Note: the PDK is modified. The flow below ran on IHP SG13G2 with a modified .lib file, in which the cells' delays, pin capacitances and power were randomly rescaled. The results are therefore not those of the original IHP SG13G2. The other PDK files (.lef, .gds, wire RC) are unchanged.

<file path="config.mk">
export PLATFORM = ihp-sg13g2
export DESIGN_NAME = cpu_trace_capture
export DESIGN_NICKNAME = d
export VERILOG_FILES = /design/src/rtl/mcu_trace_pkg.sv /design/src/rtl/cpu_trace_capture_fifo_mem.sv /design/src/rtl/cpu_trace_capture.sv
export SDC_FILE = /design/constraint.sdc
export NUM_CORES = 1
export LEC_CHECK = 0
export BUFFER_PORTS_ARGS = -buffer_cell sg13g2_buf_4
export CAP_MARGIN = 15
export CORE_ASPECT_RATIO = 0.7
export CORE_MARGIN = 30
export CORE_UTILIZATION = 60
export CTS_CLUSTER_DIAMETER = 100
export CTS_CLUSTER_SIZE = 8
export DETAILED_ROUTE_END_ITERATION = 10
export LIB_FILES = /design/modified/sg13g2_stdcell_typ_1p20V_25C.lib
export PLACE_DENSITY = 0.92
export SYNTH_ARGS = -nofsm -noshare
export SYNTH_HDL_FRONTEND = slang
export SYNTH_SLANG_ARGS = --single-unit
</file>
<file path="constraint.sdc">
create_clock -name clk -period 16.6 [get_ports clk]
set_clock_uncertainty 0.2 [all_clocks]
set_input_delay 3.32 -clock clk [delete_from_list [all_inputs] [get_ports clk]]
set_output_delay 3.32 -clock clk [all_outputs]
set_load 0.01 [all_outputs]
</file>
<file path="src/rtl/mcu_trace_pkg.sv">
// Shared types and constants for the CPU trace capture block.
// Latency: none (types and constants only).
// Backpressure: not applicable; CPU_TRACE_TIMESTAMP_EN adds a ts field to each entry.
package mcu_trace_pkg;

    localparam int DATA_W_DEF = 8;
    localparam int TS_W_DEF   = 16;
    localparam logic [7:0] DROP_MAX = 8'hFF;

`ifdef CPU_TRACE_TIMESTAMP_EN
    localparam bit TS_STORED = 1'b1;
`else
    localparam bit TS_STORED = 1'b0;
`endif

    // One trace record at the default widths
    typedef struct packed {
`ifdef CPU_TRACE_TIMESTAMP_EN
        logic [TS_W_DEF-1:0]   ts;
`endif
        logic [DATA_W_DEF-1:0] w;
        logic [DATA_W_DEF-1:0] ram;
    } trace_entry_t;

    // Storage width of one entry for arbitrary data/timestamp widths
    function automatic int entry_bits(input int dw, input int tw);
        return 2 * dw + (TS_STORED ? tw : 0);
    endfunction

endpackage

</file>
<file path="src/rtl/cpu_trace_capture_fifo_mem.sv">
// First-word-fall-through storage for trace entries: array, pointers, occupancy.
// Latency: a pushed entry is visible at the head one clock after the push edge.
// Backpressure: push ignored when full unless a pop happens in the same cycle; head reads 0 when empty.
module trace_fifo_mem #(
    parameter int W     = 16,
    parameter int DEPTH = 16,
    parameter int CW    = $clog2(DEPTH) + 1
) (
    input  logic          clk,
    input  logic          reset,
    input  logic          push,
    input  logic          pop,
    input  logic [W-1:0]  wr_dat,
    output logic [W-1:0]  rd_dat,
    output logic [CW-1:0] count,
    output logic          full,
    output logic          empty
);

    localparam int AW = $clog2(DEPTH);
    localparam logic [CW-1:0] FULL_CNT = CW'(DEPTH);

    logic [W-1:0]  mem_q [DEPTH];
    logic [W-1:0]  mem_d [DEPTH];
    logic [AW-1:0] wr_ptr_q, wr_ptr_d;
    logic [AW-1:0] rd_ptr_q, rd_ptr_d;
    logic [CW-1:0] count_q, count_d;
    logic          push_acc;
    logic          pop_acc;

    assign full  = (count_q == FULL_CNT);
    assign empty = (count_q == '0);
    assign count = count_q;

    // A full FIFO still accepts a push when the head leaves in the same cycle
    assign push_acc = push & (~full | pop);
    assign pop_acc  = pop & ~empty;

    // Head is shown without a read request; an empty FIFO never exposes old data
    assign rd_dat = empty ? '0 : mem_q[rd_ptr_q];

    // Next-state for storage, pointers (wrap modulo DEPTH) and occupancy
    always_comb begin
        mem_d    = mem_q;
        wr_ptr_d = wr_ptr_q;
        rd_ptr_d = rd_ptr_q;
        if (push_acc) begin
            mem_d[wr_ptr_q] = wr_dat;
            wr_ptr_d        = wr_ptr_q + 1'b1;
        end
        if (pop_acc) begin
            rd_ptr_d = rd_ptr_q + 1'b1;
        end
        count_d = count_q + CW'(push_acc) - CW'(pop_acc);
    end

    // State registers, cleared asynchronously
    always_ff @(posedge clk or posedge reset) begin
        if (reset) begin
            for (int i = 0; i < DEPTH; i++) begin
                mem_q[i] <= '0;
            end
            wr_ptr_q <= '0;
            rd_ptr_q <= '0;
            count_q  <= '0;
        end else begin
            mem_q    <= mem_d;
            wr_ptr_q <= wr_ptr_d;
            rd_ptr_q <= rd_ptr_d;
            count_q  <= count_d;
        end
    end

endmodule

</file>
<file path="src/rtl/cpu_trace_capture.sv">
// Captures CPU w/ram outputs into a trace FIFO whenever either changes; CPU_TRACE_TIMESTAMP_EN adds timestamps.
// Latency: entry sampled at edge N is at the head with rd_valid high after edge N.
// Backpressure: rd_valid/rd_ready drain; pushes into a full FIFO without a pop are dropped and counted.
module cpu_trace_capture
    import mcu_trace_pkg::*;
#(
    parameter int DATA_W = DATA_W_DEF,
    parameter int DEPTH  = 16,
    parameter int TS_W   = TS_W_DEF
) (
    input  logic                     clk,
    input  logic                     reset,
    input  logic                     cap_en,
    input  logic [DATA_W-1:0]        w_in,
    input  logic [DATA_W-1:0]        ram_in,
    input  logic                     rd_ready,
    output logic                     rd_valid,
    output logic [DATA_W-1:0]        rd_w,
    output logic [DATA_W-1:0]        rd_ram,
`ifdef CPU_TRACE_TIMESTAMP_EN
    output logic [TS_W-1:0]          rd_ts,
`endif
    output logic [$clog2(DEPTH):0]   count,
    output logic                     overflow,
    output logic [7:0]               drop_cnt
);

    localparam int CW      = $clog2(DEPTH) + 1;
    localparam int ENTRY_W = entry_bits(DATA_W, TS_W);

    typedef struct packed {
`ifdef CPU_TRACE_TIMESTAMP_EN
        logic [TS_W-1:0]   ts;
`endif
        logic [DATA_W-1:0] w;
        logic [DATA_W-1:0] ram;
    } entry_t;

    logic [DATA_W-1:0] prev_w_q, prev_w_d;
    logic [DATA_W-1:0] prev_ram_q, prev_ram_d;
    logic              primed_q, primed_d;
    logic              overflow_q, overflow_d;
    logic [7:0]        drop_cnt_q, drop_cnt_d;
`ifdef CPU_TRACE_TIMESTAMP_EN
    logic [TS_W-1:0]   ts_q, ts_d;
`endif

    logic              push_req;
    logic              pop;
    logic              drop;
    logic              fifo_full;
    logic              fifo_empty;
    logic [CW-1:0]     fifo_count;
    entry_t            wr_entry;
    entry_t            rd_entry;

    // Change detector; an unprimed capture always records its first sample
    assign push_req = cap_en & (~primed_q | (w_in != prev_w_q) | (ram_in != prev_ram_q));
    assign pop      = rd_valid & rd_ready;
    assign drop     = push_req & fifo_full & ~pop;
    assign rd_valid = ~fifo_empty;

    // Pack the sampled values (and the pre-edge timestamp) into one entry
    always_comb begin
        wr_entry     = '0;
        wr_entry.w   = w_in;
        wr_entry.ram = ram_in;
`ifdef CPU_TRACE_TIMESTAMP_EN
        wr_entry.ts  = ts_q;
`endif
    end

    trace_fifo_mem #(
        .W     (ENTRY_W),
        .DEPTH (DEPTH),
        .CW    (CW)
    ) u_fifo (
        .clk    (clk),
        .reset  (reset),
        .push   (push_req),
        .pop    (pop),
        .wr_dat (wr_entry),
        .rd_dat (rd_entry),
        .count  (fifo_count),
        .full   (fifo_full),
        .empty  (fifo_empty)
    );

    assign rd_w     = rd_entry.w;
    assign rd_ram   = rd_entry.ram;
`ifdef CPU_TRACE_TIMESTAMP_EN
    assign rd_ts    = rd_entry.ts;
`endif
    assign count    = fifo_count;
    assign overflow = overflow_q;
    assign drop_cnt = drop_cnt_q;

    // Next-state for sampling history, drop bookkeeping and the timestamp counter
    always_comb begin
        prev_w_d   = prev_w_q;
        prev_ram_d = prev_ram_q;
        primed_d   = primed_q;
        if (cap_en) begin
            prev_w_d   = w_in;
            prev_ram_d = ram_in;
            primed_d   = 1'b1;
        end
        overflow_d = overflow_q | drop;
        drop_cnt_d = drop_cnt_q;
        if (drop && (drop_cnt_q != DROP_MAX)) begin
            drop_cnt_d = drop_cnt_q + 8'd1;
        end
`ifdef CPU_TRACE_TIMESTAMP_EN
        ts_d = ts_q + TS_W'(1);
`endif
    end

    // Control registers, cleared asynchronously
    always_ff @(posedge clk or posedge reset) begin
        if (reset) begin
            prev_w_q   <= '0;
            prev_ram_q <= '0;
            primed_q   <= 1'b0;
            overflow_q <= 1'b0;
            drop_cnt_q <= '0;
`ifdef CPU_TRACE_TIMESTAMP_EN
            ts_q       <= '0;
`endif
        end else begin
            prev_w_q   <= prev_w_d;
            prev_ram_q <= prev_ram_d;
            primed_q   <= primed_d;
            overflow_q <= overflow_d;
            drop_cnt_q <= drop_cnt_d;
`ifdef CPU_TRACE_TIMESTAMP_EN
            ts_q       <= ts_d;
`endif
        end
    end

endmodule

</file>
<file path="ihp-sg13g2_excerpts/config.mk">
# Excerpt of ihp-sg13g2/config.mk
# The design's config.mk overrides what is set with ?=.
export DONT_USE_CELLS += \
sg13g2_lgcp_1 \
sg13g2_sighold \
sg13g2_slgcp_1 \
sg13g2_dfrbp_2
export IO_PLACER_V ?= Metal2
export IO_PLACER_H ?= Metal3
export MIN_ROUTING_LAYER    ?= Metal2
export MAX_ROUTING_LAYER    ?= Metal5
</file>
<file path="ihp-sg13g2_excerpts/tech.lef">
# Excerpt of ihp-sg13g2/lef/sg13g2_tech.lef
LAYER Metal1
  TYPE ROUTING ;
  DIRECTION HORIZONTAL ;
  PITCH 0.42 ;
  WIDTH 0.16 ;
END Metal1
LAYER Metal2
  TYPE ROUTING ;
  DIRECTION VERTICAL ;
  PITCH 0.48 ;
  WIDTH 0.20 ;
END Metal2
LAYER Metal3
  TYPE ROUTING ;
  DIRECTION HORIZONTAL ;
  PITCH 0.42 ;
  WIDTH 0.20 ;
END Metal3
LAYER Metal4
  TYPE ROUTING ;
  DIRECTION VERTICAL ;
  PITCH 0.48 ;
  WIDTH 0.20 ;
END Metal4
LAYER Metal5
  TYPE ROUTING ;
  DIRECTION HORIZONTAL ;
  PITCH 0.42 ;
  WIDTH 0.20 ;
END Metal5
# Excerpt of ihp-sg13g2/lef/sg13g2_stdcell.lef
SITE CoreSite
  CLASS CORE ;
  SIZE 0.48 BY 3.78 ;
END CoreSite
</file>
<file path="ihp-sg13g2_excerpts/setRC.tcl">
# Excerpt of ihp-sg13g2/setRC.tcl
# Resistance in kohm and capacitance in pF, per um of wire. Final timing uses extracted values instead.
set_layer_rc -layer Metal2 -resistance 2.53519E-03 -capacitance 1.69121E-04
set_layer_rc -layer Metal3 -resistance 1.54329E-03 -capacitance 1.82832E-04
set_layer_rc -layer Metal4 -resistance 6.31424E-04 -capacitance 1.66454E-04
set_layer_rc -layer Metal5 -resistance 6.84051E-04 -capacitance 8.57431E-05
set_wire_rc -signal -resistance 2.07259E-03 -capacitance 1.73072E-04
set_wire_rc -clock -resistance 2.48603E-03 -capacitance 1.44812E-04
</file>
<file path="ihp-sg13g2_excerpts/modified/cells.lib">
/* modified .lib: these are not the original PDK's values */
/* An excerpt, not the whole library; the values are the modified ones that the flow read. Cells:
   for some kinds of gate, the type with the most total area after synthesis (run 1). It also covers
   part of the worst setup path after layout (run 1). Delay tables are given for some arcs of that
   path, cut to the rows and columns near its slews and loads. Where several tables fit an arc's
   edges, the slowest sets its delay; tables that set no delay on this path are left out. The other
   tables are samples, cut to their first index points. Other cells, attributes and tables are
   omitted. */
/* /design/modified/sg13g2_stdcell_typ_1p20V_25C.lib (modified) */
library (sg13g2_stdcell_typ_1p20V_25C) {
  delay_model : table_lookup;
  capacitive_load_unit (1,pf);
  leakage_power_unit : "1pW";
  time_unit : "1ns";
  voltage_unit : "1V";
  input_threshold_pct_fall : 50;
  input_threshold_pct_rise : 50;
  nom_voltage : 1.2;
  output_threshold_pct_fall : 50;
  output_threshold_pct_rise : 50;
  slew_lower_threshold_pct_fall : 20;
  slew_lower_threshold_pct_rise : 20;
  slew_upper_threshold_pct_fall : 80;
  slew_upper_threshold_pct_rise : 80;
  power_lut_template (POWER_7x7ds1) {
    variable_1 : input_transition_time;
    variable_2 : total_output_net_capacitance;
  }
  lu_table_template (TIMING_DELAY_7x7ds1) {
    variable_1 : input_net_transition;
    variable_2 : total_output_net_capacitance;
  }
  power_lut_template (passive_POWER_7x1ds1) {
    variable_1 : input_transition_time;
  }
  cell (sg13g2_a21oi_2) {
    area : 14.5152;
    cell_leakage_power : 247.262;
    pin (Y) {
      direction : "output";
      function : "!((A1*A2)+B1)";
      timing () {
        related_pin : "A1";
        timing_sense : negative_unate;
        timing_type : combinational;
        cell_rise (TIMING_DELAY_7x7ds1) {
          index_1 ("0.0186, 0.0966, 0.174");
          index_2 ("0.001, 0.0468, 0.078");
          values ( \
            "0.0563497, 0.235646, 0.355083", \
            "0.0888332, 0.278379, 0.398422", \
            "0.105916, 0.314188, 0.435741" \
          );
        }
      }
    }
    pin (A1) {
      direction : "input";
      capacitance : 0.00546426;
    }
    pin (A2) {
      direction : "input";
      capacitance : 0.00571546;
    }
    pin (B1) {
      direction : "input";
      capacitance : 0.0053017;
    }
  }
  cell (sg13g2_and2_1) {
    area : 9.072;
    cell_leakage_power : 141.738;
    pin (X) {
      direction : "output";
      function : "(A*B)";
      timing () {
        related_pin : "B";
        timing_sense : positive_unate;
        timing_type : combinational;
        cell_fall (TIMING_DELAY_7x7ds1) {
          index_1 ("0.0186, 0.0966");
          index_2 ("0.001, 0.0234");
          values ( \
            "0.0903239, 0.173409", \
            "0.143128, 0.227875" \
          );
        }
      }
    }
    pin (A) {
      direction : "input";
      capacitance : 0.00244086;
    }
    pin (B) {
      direction : "input";
      capacitance : 0.00243468;
    }
  }
  cell (sg13g2_buf_4) {
    area : 14.5152;
    pin (X) {
      direction : "output";
      function : "A";
      timing () {
        related_pin : "A";
        timing_sense : positive_unate;
        timing_type : combinational;
        cell_fall (TIMING_DELAY_7x7ds1) {
          index_1 ("0.0186, 0.0966");
          index_2 ("0.001, 0.0936, 0.156");
          values ( \
            "0.086798, 0.176038, 0.225262", \
            "0.138785, 0.229426, 0.278869" \
          );
        }
      }
    }
    pin (A) {
      direction : "input";
      capacitance : 0.00488684;
    }
  }
  cell (sg13g2_buf_8) {
    area : 23.5872;
    cell_leakage_power : 623.421;
    pin (X) {
      direction : "output";
      function : "A";
      internal_power () {
        related_pin : "A";
        rise_power (POWER_7x7ds1) {
          index_1 ("0.0186, 0.0966, 0.174");
          index_2 ("0.001, 0.1872, 0.312");
          values ( \
            "0.024727, 0.027555, 0.0276981", \
            "0.0242399, 0.0261968, 0.0268734", \
            "0.0245443, 0.0257872, 0.0259417" \
          );
        }
      }
    }
    pin (A) {
      direction : "input";
      capacitance : 0.0113068;
    }
  }
  cell (sg13g2_dfrbpq_1) {
    area : 48.9888;
    cell_leakage_power : 653.46;
    pin (Q) {
      direction : "output";
      function : "IQ";
      timing () {
        related_pin : "CLK";
        timing_sense : non_unate;
        timing_type : rising_edge;
        cell_rise (TIMING_DELAY_7x7ds1) {
          index_1 ("0.0186, 0.0966, 0.174");
          index_2 ("0.0234, 0.039, 0.0648");
          values ( \
            "0.321256, 0.384064, 0.488276", \
            "0.376568, 0.439544, 0.543237", \
            "0.413612, 0.476573, 0.580249" \
          );
        }
      }
    }
    pin (CLK) {
      direction : "input";
      capacitance : 0.00296356;
      internal_power () {
        rise_power (passive_POWER_7x1ds1) {
          index_1 ("0.0186, 0.0966");
          values ( \
            "0.00916884, 0.00884821" \
          );
        }
      }
    }
    pin (D) {
      direction : "input";
      capacitance : 0.00151899;
    }
    pin (RESET_B) {
      direction : "input";
      capacitance : 0.00544273;
    }
    ff (IQ,IQN) {
      clear : "RESET_B'";
      clocked_on : "CLK";
      next_state : "D";
    }
  }
  cell (sg13g2_inv_1) {
    area : 5.4432;
    cell_leakage_power : 63.6332;
    pin (Y) {
      direction : "output";
      function : "!(A)";
      timing () {
        related_pin : "A";
        timing_sense : negative_unate;
        timing_type : combinational;
        cell_rise (TIMING_DELAY_7x7ds1) {
          index_1 ("0.0186, 0.0966, 0.174");
          index_2 ("0.001, 0.0234");
          values ( \
            "0.0211816, 0.0874438", \
            "0.0410284, 0.1312", \
            "0.0509431, 0.165861" \
          );
        }
      }
    }
    pin (A) {
      direction : "input";
      capacitance : 0.00369901;
    }
  }
  cell (sg13g2_mux2_1) {
    area : 18.144;
    cell_leakage_power : 140.413;
    pin (X) {
      direction : "output";
      function : "(!S*A0)+(S*A1)";
      internal_power () {
        related_pin : "S";
        rise_power (POWER_7x7ds1) {
          index_1 ("0.0186, 0.0966, 0.174");
          index_2 ("0.001, 0.0234, 0.039");
          values ( \
            "0.00889523, 0.00926822, 0.00929517", \
            "0.00880572, 0.0091598, 0.00921703", \
            "0.00877515, 0.00905984, 0.0091202" \
          );
        }
      }
    }
    pin (A0) {
      direction : "input";
      capacitance : 0.0030308;
    }
    pin (A1) {
      direction : "input";
      capacitance : 0.00314422;
    }
    pin (S) {
      direction : "input";
      capacitance : 0.00550484;
    }
  }
  cell (sg13g2_mux4_1) {
    area : 38.1024;
    pin (X) {
      direction : "output";
      function : "(A0*(!S0*!S1))+(A1*(S0*!S1))+(A2*(!S0*S1))+(A3*(S0*S1))";
      timing () {
        related_pin : "A1";
        timing_sense : positive_unate;
        timing_type : combinational;
        cell_fall (TIMING_DELAY_7x7ds1) {
          index_1 ("0.0186, 0.0966");
          index_2 ("0.001, 0.0234");
          values ( \
            "0.174727, 0.260628", \
            "0.207723, 0.293696" \
          );
        }
      }
      timing () {
        related_pin : "S0";
        timing_sense : negative_unate;
        timing_type : combinational;
        when : "(A2 * !A3 * S1)";
        cell_fall (TIMING_DELAY_7x7ds1) {
          index_1 ("0.3294, 0.6408");
          index_2 ("0.001, 0.0234, 0.039");
          values ( \
            "0.320596, 0.407562, 0.450474", \
            "0.380559, 0.467814, 0.510584" \
          );
        }
      }
    }
    pin (A0) {
      direction : "input";
      capacitance : 0.00303282;
    }
    pin (A1) {
      direction : "input";
      capacitance : 0.00300812;
    }
    pin (A2) {
      direction : "input";
      capacitance : 0.00303134;
    }
    pin (A3) {
      direction : "input";
      capacitance : 0.00309866;
    }
    pin (S0) {
      direction : "input";
      capacitance : 0.00899117;
    }
    pin (S1) {
      direction : "input";
      capacitance : 0.00546967;
    }
  }
  cell (sg13g2_nand3_1) {
    area : 9.072;
    cell_leakage_power : 61.0294;
    pin (Y) {
      direction : "output";
      function : "!(A*B*C)";
      timing () {
        related_pin : "A";
        timing_sense : negative_unate;
        timing_type : combinational;
        cell_rise (TIMING_DELAY_7x7ds1) {
          index_1 ("0.0186, 0.0966");
          index_2 ("0.001, 0.0234");
          values ( \
            "0.0407336, 0.142126", \
            "0.0783778, 0.210465" \
          );
        }
      }
    }
    pin (A) {
      direction : "input";
      capacitance : 0.00339813;
    }
    pin (B) {
      direction : "input";
      capacitance : 0.0035512;
    }
    pin (C) {
      direction : "input";
      capacitance : 0.00351542;
    }
  }
  cell (sg13g2_nor2b_1) {
    area : 9.072;
    cell_leakage_power : 82.0625;
    pin (Y) {
      direction : "output";
      function : "!(A+!B_N)";
      timing () {
        related_pin : "A";
        timing_sense : negative_unate;
        timing_type : combinational;
        cell_rise (TIMING_DELAY_7x7ds1) {
          index_1 ("0.0186, 0.0966, 0.174");
          index_2 ("0.001, 0.0234");
          values ( \
            "0.0420332, 0.200025", \
            "0.0693224, 0.241998", \
            "0.0840334, 0.281794" \
          );
        }
      }
    }
    pin (A) {
      direction : "input";
      capacitance : 0.00301118;
    }
    pin (B_N) {
      direction : "input";
      capacitance : 0.00233391;
    }
  }
  cell (sg13g2_o21ai_1) {
    area : 9.072;
    cell_leakage_power : 159.566;
    pin (Y) {
      direction : "output";
      function : "!((A1+A2)*B1)";
      timing () {
        related_pin : "A1";
        timing_sense : negative_unate;
        timing_type : combinational;
        cell_rise (TIMING_DELAY_7x7ds1) {
          index_1 ("0.0186, 0.0966");
          index_2 ("0.001, 0.0234, 0.039");
          values ( \
            "0.0655047, 0.219154, 0.324364", \
            "0.0934413, 0.250911, 0.356399" \
          );
        }
      }
    }
    pin (A1) {
      direction : "input";
      capacitance : 0.00330412;
    }
    pin (A2) {
      direction : "input";
      capacitance : 0.00327379;
    }
    pin (B1) {
      direction : "input";
      capacitance : 0.00314544;
    }
  }
  cell (sg13g2_or2_1) {
    area : 9.072;
    cell_leakage_power : 143.619;
    pin (X) {
      direction : "output";
      function : "(A+B)";
      timing () {
        related_pin : "A";
        timing_sense : positive_unate;
        timing_type : combinational;
        cell_rise (TIMING_DELAY_7x7ds1) {
          index_1 ("0.0186, 0.0966");
          index_2 ("0.001, 0.0234, 0.039");
          values ( \
            "0.054112, 0.117447, 0.159143", \
            "0.0897892, 0.153627, 0.195373" \
          );
        }
      }
    }
    pin (A) {
      direction : "input";
      capacitance : 0.00320937;
    }
    pin (B) {
      direction : "input";
      capacitance : 0.00298626;
    }
  }
  cell (sg13g2_xnor2_1) {
    area : 14.5152;
    cell_leakage_power : 122.703;
    pin (Y) {
      direction : "output";
      function : "!(A^B)";
      timing () {
        related_pin : "A";
        timing_sense : non_unate;
        timing_type : combinational;
        cell_rise (TIMING_DELAY_7x7ds1) {
          index_1 ("0.0186, 0.0966");
          index_2 ("0.001, 0.0234");
          values ( \
            "0.0620116, 0.212513", \
            "0.0934091, 0.249185" \
          );
        }
      }
    }
    pin (A) {
      direction : "input";
      capacitance : 0.00685858;
    }
    pin (B) {
      direction : "input";
      capacitance : 0.00620774;
    }
  }
}
</file>
(results with the modified .lib)
* Yosys cells after proc, flatten, opt, wreduce, memory -nomap -nowiden *
Index checks and enable logic that the tools add are counted.

operators by class
  bitwise operators = 16
  order comparisons = 3
  equality and inequality tests = 4
  reduce and logical (&&, ||, !) cells = 3
  add/subtract/negate cells = 5
  muxes and demuxes = 7

operators with widths
  operator                                                    number
  bitwise mux 256 bit                                         1
  binary-select mux 16 bit (select 4 bit)                     1
  demux 16 bit (select 4 bit)                                 1
  two-way mux 16 bit                                          4
  != test 8 bit                                               2
  >= comparator 5 bit, second input constant                  2
  inverter 4 -> 5 bit                                         2
  adder 4 x 1 -> 4 bit, second input constant                 2
  adder 8 x 1 -> 8 bit, second input constant                 1
  != test 8 bit, second input constant                        1
  AND 1 bit                                                   6
  adder 5 x 1 -> 5 bit                                        1
  == test 5 bit, second input constant                        1
  logical NOT 5 bit                                           1
  less-than comparator 5 x 1 -> 1 bit, second input constant  1
  subtractor 5 x 1 -> 5 bit                                   1
  inverter 1 bit                                              4
  bitwise OR 1 bit                                            4
  logical AND 1 bit                                           2

word-level totals
  input port bits = 20
  word-level logic and storage cells = 62
  register bits = 295
  output and inout bits = 31

* Longest topological paths before layout *
Gate-level depths: netlist (run 1).

  depth in word-level cells = 7
  depth in mapped cells = 10
  mapped depth without buffers = 7

* Hierarchy *
From an unflattened synthesis (run 1), not the netlist that was laid out.

unflattened totals
  cell total of the unflattened synthesis = 981
  area, all modules = 25,875.0 sq um

by module, submodules not included
  module             instances  seq. area each (sq um)  area an instance (sq um)  cells each
  trace_fifo_mem     1          13,178.0                23,340.4                  849
  cpu_trace_capture  1          1,273.7                 2,534.7                   132

* Least setup slack after synthesis (run 1) *
Ideal clock, no wire load.

  path kind = reg2out
  start point = register u_fifo.rd_ptr_q[2]
  end point = output port rd_ram[7]
  setup slack = 11,317 ps
  data arrival time = 1,763 ps
  path buffers = 2
  data required time = 13,080 ps
  cell stages (with the launch flop) = 5
  cells stage by stage = dfrbpq_1 > buf_1 > buf_1 > mux4_1 > and2_1

between the ends
  cells in the longest elaborated chain, start to end = 5

RTL lines
  what                                                    line                              RTL
  start: declaration                                      cpu_trace_capture_fifo_mem.sv:26  logic [AW-1:0] rd_ptr_q, rd_ptr_d;
  start signal: assignment                                cpu_trace_capture_fifo_mem.sv:69  rd_ptr_q <= rd_ptr_d;
  inverter 4 -> 5 bit (implied by the code)               cpu_trace_capture_fifo_mem.sv:40  assign rd_dat = empty ? '0 : mem_q[rd_ptr_q];
  binary-select mux 16 bit (select 4 bit)                 cpu_trace_capture_fifo_mem.sv:40
  two-way mux 16 bit (implied by the code) (2 in series)  cpu_trace_capture_fifo_mem.sv:40
  two-way mux 16 bit                                      cpu_trace_capture_fifo_mem.sv:40
  end: declaration                                        cpu_trace_capture.sv:19           output logic [DATA_W-1:0] rd_ram,

Every way passes these cells. The select of a mux whose other input is x is not followed.

* Worst setup path after layout (run 1) *
  start point = register u_fifo.rd_ptr_q[0]
  end point = output port rd_ram[1]

The elaborated chain is that of the path after synthesis.

* Cells and area after synthesis (run 1), for the excerpt's cell types *
cells by type
  cell                           number  area (sq um)
  dfrbpq_1                       295     14,451.7
  mux2_1                         277     5,025.9
  mux4_1                         80      3,048.2
  buf_8                          44      1,037.8
  xnor2_1                        25      362.9
  nand3_1                        20      181.4
  and2_1                         19      172.4
  buf_4                          5       72.6
  nor2b_1                        6       54.4
  inv_1                          9       49.0
  a21oi_2                        2       29.0
  o21ai_1                        1       9.1
  or2_1                          1       9.1
  types not in the excerpt (15)  98      918.0
  all cells                      882     25,421.5

* Slew, load and delay along the final worst setup path (run 1) *
With extracted wires. A load is pins plus wire; the timer also models wire resistance, so a delay can differ from the table's value at that load.

launch
  path kind = reg2out
  launch clock arrival = 0.4956 ns

arcs
  cell      pins      edges         input wire delay (ns)  slew at the input (ns)  fanout  load capacitance (pF)  arc delay (ns)  output arrival (ns)
  dfrbpq_1  CLK -> Q  rise -> rise  0.0000                 0.0391                  6       0.0499                 0.4423          0.9379
  buf_1     A -> X    rise -> rise  0.0002                 0.2993                  4       0.0393                 0.3343          1.2724
  buf_1     A -> X    rise -> rise  0.0008                 0.2308                  8       0.1079                 0.5768          1.8499
  buf_1     A -> X    rise -> rise  0.0045                 0.6136                  7       0.0798                 0.5568          2.4111
  buf_1     A -> X    rise -> rise  0.0016                 0.4571                  7       0.0953                 0.5847          2.9974
  mux4_1    S0 -> X   rise -> fall  0.0009                 0.5426                  1       0.0100                 0.3964          3.3948
  mux4_1    A1 -> X   fall -> fall  0.0002                 0.0741                  1       0.0159                 0.2554          3.6503
  and2_1    B -> X    fall -> fall  0.0004                 0.0950                  1       0.0072                 0.1653          3.8159
  buf_4     A -> X    fall -> fall  0.0001                 0.0520                  1       0.0161                 0.1236          3.9396

at the end point
  data arrival time = 3.9399 ns
  data required time = 13.0800 ns
  setup slack = 9.1401 ns

(results with the modified .lib)
==> results.md, run 1 <==
* Post-CTS setup buffer count at 0
* Syn-to-layout area delta at 9.17%
* Fin nets at roughly 1000
* Metal4 Usage GRT at less than 1%
* Net Count, Synth at 902
* Post-synth top area share at 56.8%
* Full die area at 71100 µm²
* WP data arrival at 3.94 ns
* CTS H-tree depth at 3
* Max-fanout violation count at 0
* Initial antenna violation count at 0
* Startpoint types: flip-flop
* Core Rows at 45
* Cell count after synthesis at 882
* DP Cell Count at 979
* Clock Pin Slew Worst Setup and Hold Paths at 0.04 ns
* CTS tree: built
* Total grt overflow at 0
* Total track usage at 8.43%
* Ratio of cells with drive above 1 in the final layout at 9.91%
* Max Clk Rate at 134 MHz
* Relative slew slack at 57.7%
* CP max FO at 8
* CTS buffer count at 46
* Post-synthesis register bit count at 295
* IO Pins at 51
* PD cells at 92.9 nW/µm²
* Synth unique cells at 28
* Setup CP Type: flip-flop to primary output
* Post-Layout Inst Area at 27800 µm²
* Post_cts resized at 0
* Number of vias per cell at 7.74
* Global-route wire length before repair at 68900 µm
* Post-place setup slack at 9.51 ns
* Max cap viols at 0
* Post-Syn Area per Cell at 28.8 µm²
* Final WL at roughly 46000 µm
* Min-Delay Startpoint: primed_q
* IO Port Bufs at 50
* DP Area at 25700 µm²
* Post-DP HPWL at 33300 µm
* Antenna diodes at 0
* Leak pwr at 1060 nW
* Post-route ant nets at 0
* RSZ-0062 raised after global routing: no
* Top cells by area, synth: dfrbpq_1, mux2_1, mux4_1
* Fin. Hold Viols at 0
* Status: finished clean
* Fin. max-slew vios at 0
* Top FF cell, synth: dfrbpq_1
* Reg2reg start: u_fifo.count[3]
* Global placer's final weighted congestion at 0.482
* Post-synthesis sequential area ratio at a little under three fifths
* Die H at 232 µm
* Initial core utilization at 60.8%
* Core ar. at 41800 µm²
* Slack of the critical path at 9.14 ns
* Hold_buf cts at 0
* DR pass1 iterations at 4
* DRC marker count from the first detailed-route iteration at 481
* Min Tclk post-route at 7.46 ns
* Clock root cell: buf_8
* Metal2 Use GR at approximately 20%
* Average wire per standard cell at 45.0 µm
* Die width at roughly 310 µm
* Clock sink count at 295
* Final cell count without fillers at between 1000 and 1500
* GRT busiest layer: Metal2
* DR DRC count at 0
* Setup TNS at 0 ns
* VDD IR max at 0.000907 V
* Worst Path Required at about 13 ns
* Worst hold path class: flip-flop to flip-flop
* Tap cell count at 0
* Mapped Area at 25400 µm²
* Yosys synthesis warning count at 1
* CP Capture Type: primary output
* Final setup vio count at 0
* Worst-margin pin slew at around 1.1 ns
* Largest net degree at the start of global routing at 9
* Clock Path Buffers at 3
* CP startpoint: u_fifo.rd_ptr_q[0]
* Grt Metal3 use at approximately 14%
* Period utilization at 44.9%
* Total number of vias at roughly 8000
* Worst hold slack at ~0.22 ns
* Worst-Skew Late Latency at just over 0.5 ns
* Vias in the first global route at 8559
* Leading area contributor after synthesis: dfrbpq_1
placed cells by master (no fill, tap or decap):
master and n:
buf_16 40, nand2b_1 1, xor2_1 8, nor4_1 5, dfrbpq_1 295, or2_1 1
and2_1 19, xnor2_1 25, inv_1 9, nand2_1 7, nor3_2 1, buf_1 145
a21oi_2 2, buf_4 50, a21o_1 2, nor2b_1 6, nand3_1 20, nor2_1 4
mux4_1 80, buf_8 9, and3_1 5, a21oi_1 1, and4_1 3, nand4_1 10
a22oi_1 1, mux2_1 277, nor3_1 2, o21ai_1 1
worst paths after layout:
| kind | to | slack [ns] | cells after the start |
|---|---|---|---|
| worst max-delay path | rd_ram[1] | 9.14 | 8 |
| worst min-delay path | primed_q | 0.22 | 1 |
| worst max register to register | u_fifo.mem_q[43] | 13.02 | 7 |
| worst min register to register | primed_q | 0.22 | 1 |
| max in group asynchronous | u_fifo.mem_q[40] | 9.94 | 11 |
| min in group asynchronous | u_fifo.mem_q[47] | 2.96 | 2 |
cells by family (layout without fill, tap and decap cells):
family / count (synthesis) / count (layout) / share of synthesized area, %
AO/OA/AOI/OAI: 7 / 7 / 0.328
flip-flops: 295 / 295 / 56.8
XOR/XNOR: 33 / 33 / 1.88
AND/OR/NAND/NOR: 84 / 84 / 3.19
buffers and inverters: 106 / 253 / 5.99
multiplexers: 357 / 357 / 31.8
synthesized netlist by cell type (all sizes together) (4+ instances only):
cell	count
and2	19
and3	5
buf	97
dfrbpq	295
inv	9
mux2	277
mux4	80
nand2	7
nand3	20
nand4	10
nor2	4
nor2b	6
nor4	5
xnor2	25
xor2	8
flip-flops by register name (all words and copies together) (netlist names):
register and cells:
drop_cnt 8, overflow 1, prev_ram_q 8, prev_w_q 8, primed_q 1, u_fifo.count 5
u_fifo.mem_q 256, u_fifo.rd_ptr_q 4, u_fifo.wr_ptr_q 4
layer usage:
metal	vias up	wire [µm]
Metal5	-	41
Metal4	3	917
Metal3	155	21600
Metal2	3972	23700
Metal1	3839	-
power breakdown:
group          internal [mW]  switching (mW)
logic                  0.479           0.312
clock network          0.260           0.231
registers               1.15           0.142
layout make-up:
type / instances / area [µm²]
Timing Repair Buffer: 194 / 1770
Fill cell: 1658 / 14100
Inverter: 9 / 49.0
Clock buffer: 50 / 2030
Multi-Input combinational cell: 481 / 9450
Sequential cell: 295 / 14500
stage by stage:
stage	utilization (%)	power, mW
after floorplan	-	1.87
after global placement	61.5	2.05
after detailed placement	61.5	2.08
after CTS	66.4	2.57
after global routing	66.4	2.67
final	66.4	2.58
worst max-delay path, stage by stage (launching register included):
cell and delay (ns):
dfrbpq_1 0.44, buf_1 0.33, buf_1 0.58, buf_1 0.56
buf_1 0.58, mux4_1 0.40, mux4_1 0.26, and2_1 0.17
buf_4 0.12
No activity file was read; power rests on OpenSTA's default activity.
==> run 2, diff against run 1 <==
--- a/config.mk
+++ b/config.mk
@@ -9,12 +9,12 @@
 export CAP_MARGIN = 15
 export CORE_ASPECT_RATIO = 0.7
 export CORE_MARGIN = 30
-export CORE_UTILIZATION = 60
+export CORE_UTILIZATION = 55
 export CTS_CLUSTER_DIAMETER = 100
 export CTS_CLUSTER_SIZE = 8
 export DETAILED_ROUTE_END_ITERATION = 10
 export LIB_FILES = /design/modified/sg13g2_stdcell_typ_1p20V_25C.lib
-export PLACE_DENSITY = 0.92
+export PLACE_DENSITY = 0.89
 export SYNTH_ARGS = -nofsm -noshare
 export SYNTH_HDL_FRONTEND = slang
 export SYNTH_SLANG_ARGS = --single-unit
==> constraint.sdc (replaced) <==
create_clock -name clk -period 6.5 [get_ports clk]
set_clock_uncertainty 0.2 [all_clocks]
set_input_delay 1.3 -clock clk [delete_from_list [all_inputs] [get_ports clk]]
set_output_delay 1.3 -clock clk [all_outputs]
set_load 0.01 [all_outputs]
(results with the modified .lib)
==> run 2 against run 1 <==
Compared with the run above: sequential cell count unchanged; non-clock buffer count unchanged; sequential power rose to 2.5 times the previous value; first-iteration DRC count down 23%; critical endpoint unchanged; largest cell class unchanged; highest routed layer unchanged.
==> results.md, run 2 (synthesized netlist as in run 1, its figures left out) <==
* Post_cts resized at 0 (unchanged)
* Total number of vias at 7921 (-0.60%)
* Core Rows at 47 (+4.4%)
* Largest register FFs at 256 (unchanged)
* DR pass1 iterations at 4 (unchanged)
* Die width at 317 µm (+3.6%)
* Commonest non-fill, non-tap cells in the layout: dfrbpq_1, mux2_1, buf_1
* Metal2 wire length at 23100 µm (-2.6%)
* Slack of the critical path at 1.75 ns (-7.39 ns)
* DR DRC count at 0 (unchanged)
* Worst-margin pin slew at 1.65 ns (+0.591 ns)
* Comb pwr share at 30.7% (about the same)
* Core ar. at 45500 µm² (+8.9%)
* IO Port Bufs at 50 (unchanged)
* Total grt overflow at 0 (unchanged)
* Initial antenna violation count at 0 (unchanged)
* Biggest register: u_fifo.mem_q
* Tap cell count at 0 (unchanged)
* Die H at 240 µm (+3.3%)
* VDD IR max at 0.00272 V (+200%)
* Average wire per standard cell at 43.8 µm (-2.6%)
* Post-Layout Inst Area at 27800 µm² (+0.12%)
* Setup TNS at 0 ns (unchanged)
* DP Area at 25700 µm² (about the same)
* Initial core utilization at 55.8% (-5.0 points)
* Fin. max-slew vios at 0 (unchanged)
* PD cells at 237 nW/µm² (+150%)
* Global placer's final weighted congestion at 0.468 (-2.9%)
* Worst hold path class: flip-flop to flip-flop
* Vias in the first global route at 8579 (+0.23%)
* DP Cell Count at 979 (unchanged)
* Clock root cell: buf_8
* CTS tree: built
* Max Clk Rate at 211 MHz
* Antenna diodes at 0 (unchanged)
* Min Tclk post-route at 4.75 ns
* Fin. Hold Viols at 0 (unchanged)
* Post-layout util at 61.0% (-5.4 points)
* Global-route wire length before repair at 67800 µm (-1.6%)
* Overall Power at 6.57 mW (+150%)
* Post-route ant nets at 0 (unchanged)
* Ratio of cells with drive above 1 in the final layout at 10.4% (+0.48 points)
* Relative slew slack at 34.1% (-24 points)
* DRC marker count from the first detailed-route iteration at 368 (-23%)
* Final WL at 45100 µm (-2.5%)
* Final setup vio count at 0 (unchanged)
* Final cell count without fillers at 1030 (+0.097%)
* Fin nets at 1048 (+0.096%)
* Seq pwr share at 49.9% (-0.3 points)
* Setup CP Type: flip-flop to primary output
* Total track usage at 7.65% (-0.78 points)
* P_int at 4.84 mW (+160%)
* Status: finished clean
* Max-fanout violation count at 0 (unchanged)
* IO Pins at 51 (unchanged)
* Worst Path Required at 5.00 ns (-8.08 ns)
* Worst-Skew Late Latency at 0.51 ns (about the same)
* Max cap viols at 0 (unchanged)
* Leading cell type in the layout, fill and taps excluded: dfrbpq_1
* Syn-to-layout area delta at 9.30%
* Sw Share at 26.4% (-0.23 points)
* Leak pwr at 1270 nW (+20%)
* Post-place setup slack at 1.89 ns (-7.62 ns)
* Full die area at 76000 µm² (+7.0%)
* Period utilization at about three quarters
* FF-to-FF setup slack at 2.83 ns (-10.19 ns)
* Number of vias per cell at 7.69 (-0.70%)
* CTS H-tree depth at 3 (unchanged)
* CTS buffer count at 47 (+2.2%)
* Post-CTS setup buffer count at 0 (unchanged)
* Post-DP HPWL at 32800 µm (-1.6%)
* WL Metal4 at 902 µm (-1.6%)
* Metal3 WL at 21100 µm (-2.5%)
* Clock Pin Slew Worst Setup and Hold Paths at 0.04 ns (about the same)
* Clock share of power at 19.4% (+0.3 points)
* Worst hold slack at 0.221 ns (+0.00266 ns)
* Startpoint types: flip-flop
* Clock sink count at 295 (unchanged)
* Fill count at 1957 (+18%)
* WP data arrival at 3.25 ns (-0.69 ns)
* Largest net degree at the start of global routing at 9 (unchanged)
* RSZ-0062 raised after global routing: no
* P_sw at 1.73 mW (+150%)
* CP Capture Type: primary output
* CP max FO at 8 (unchanged)
* Clock Path Buffers at 3 (unchanged)
* Hold_buf cts at 0 (unchanged)
==> run 2: layer usage <==
metal / part of all wire [%] / global-route usage, % / vias to the layer above
Metal5: 0.18 / 0 / -
Metal4: 2.0 / 0.0725 / 6
Metal3: 47 / 12.9 / 139
Metal2: 51 / 18.2 / 3939
Metal1: - / - / 3837
==> run 2: layout make-up <==
| type | count | area, µm² | share of cell area (%) |
|---|---|---|---|
| Timing Repair Buffer | 194 | 1770 | 6.39 |
| Clock buffer | 50 | 2050 | 7.38 |
| Inverter | 9 | 50.8 | 0.183 |
| Clock inverter | 1 | 10.9 | 0.0392 |
| Multi-Input combinational cell | 481 | 9450 | 34.0 |
| Sequential cell | 295 | 14500 | 52.0 |
==> run 2: power by group through the flow <==
stage | Sequential (mW) | Clock (mW) | Combinational (mW)
final | 3.28 | 1.27 | 2.02
after global routing | 3.34 | 1.33 | 2.14
after CTS | 3.28 | 1.27 | 2.02
after detailed placement | 3.30 | 0 | 2.00
after global placement | 3.28 | 0 | 1.97
after floorplan | 3.18 | 0 | 1.56
==> run 2: worst max-delay path, stage by stage, from the launching register on <==
cell and delay (ns):
dfrbpq_1 0.51, buf_1 0.58, buf_1 0.68, mux4_1 0.42
mux4_1 0.26, and2_1 0.17, buf_4 0.12
==> run 2: worst paths after layout <==
path	startpoint	cells after the start	endpoint
max in group asynchronous	reset	7	u_fifo.mem_q[9]
max	u_fifo.rd_ptr_q[0]	6	rd_ram[1]
max reg2reg	u_fifo.count[2]	6	u_fifo.mem_q[1]
min in group asynchronous	reset	2	u_fifo.mem_q[42]
min reg2reg	primed_q	1	primed_q
min	primed_q	1	primed_q
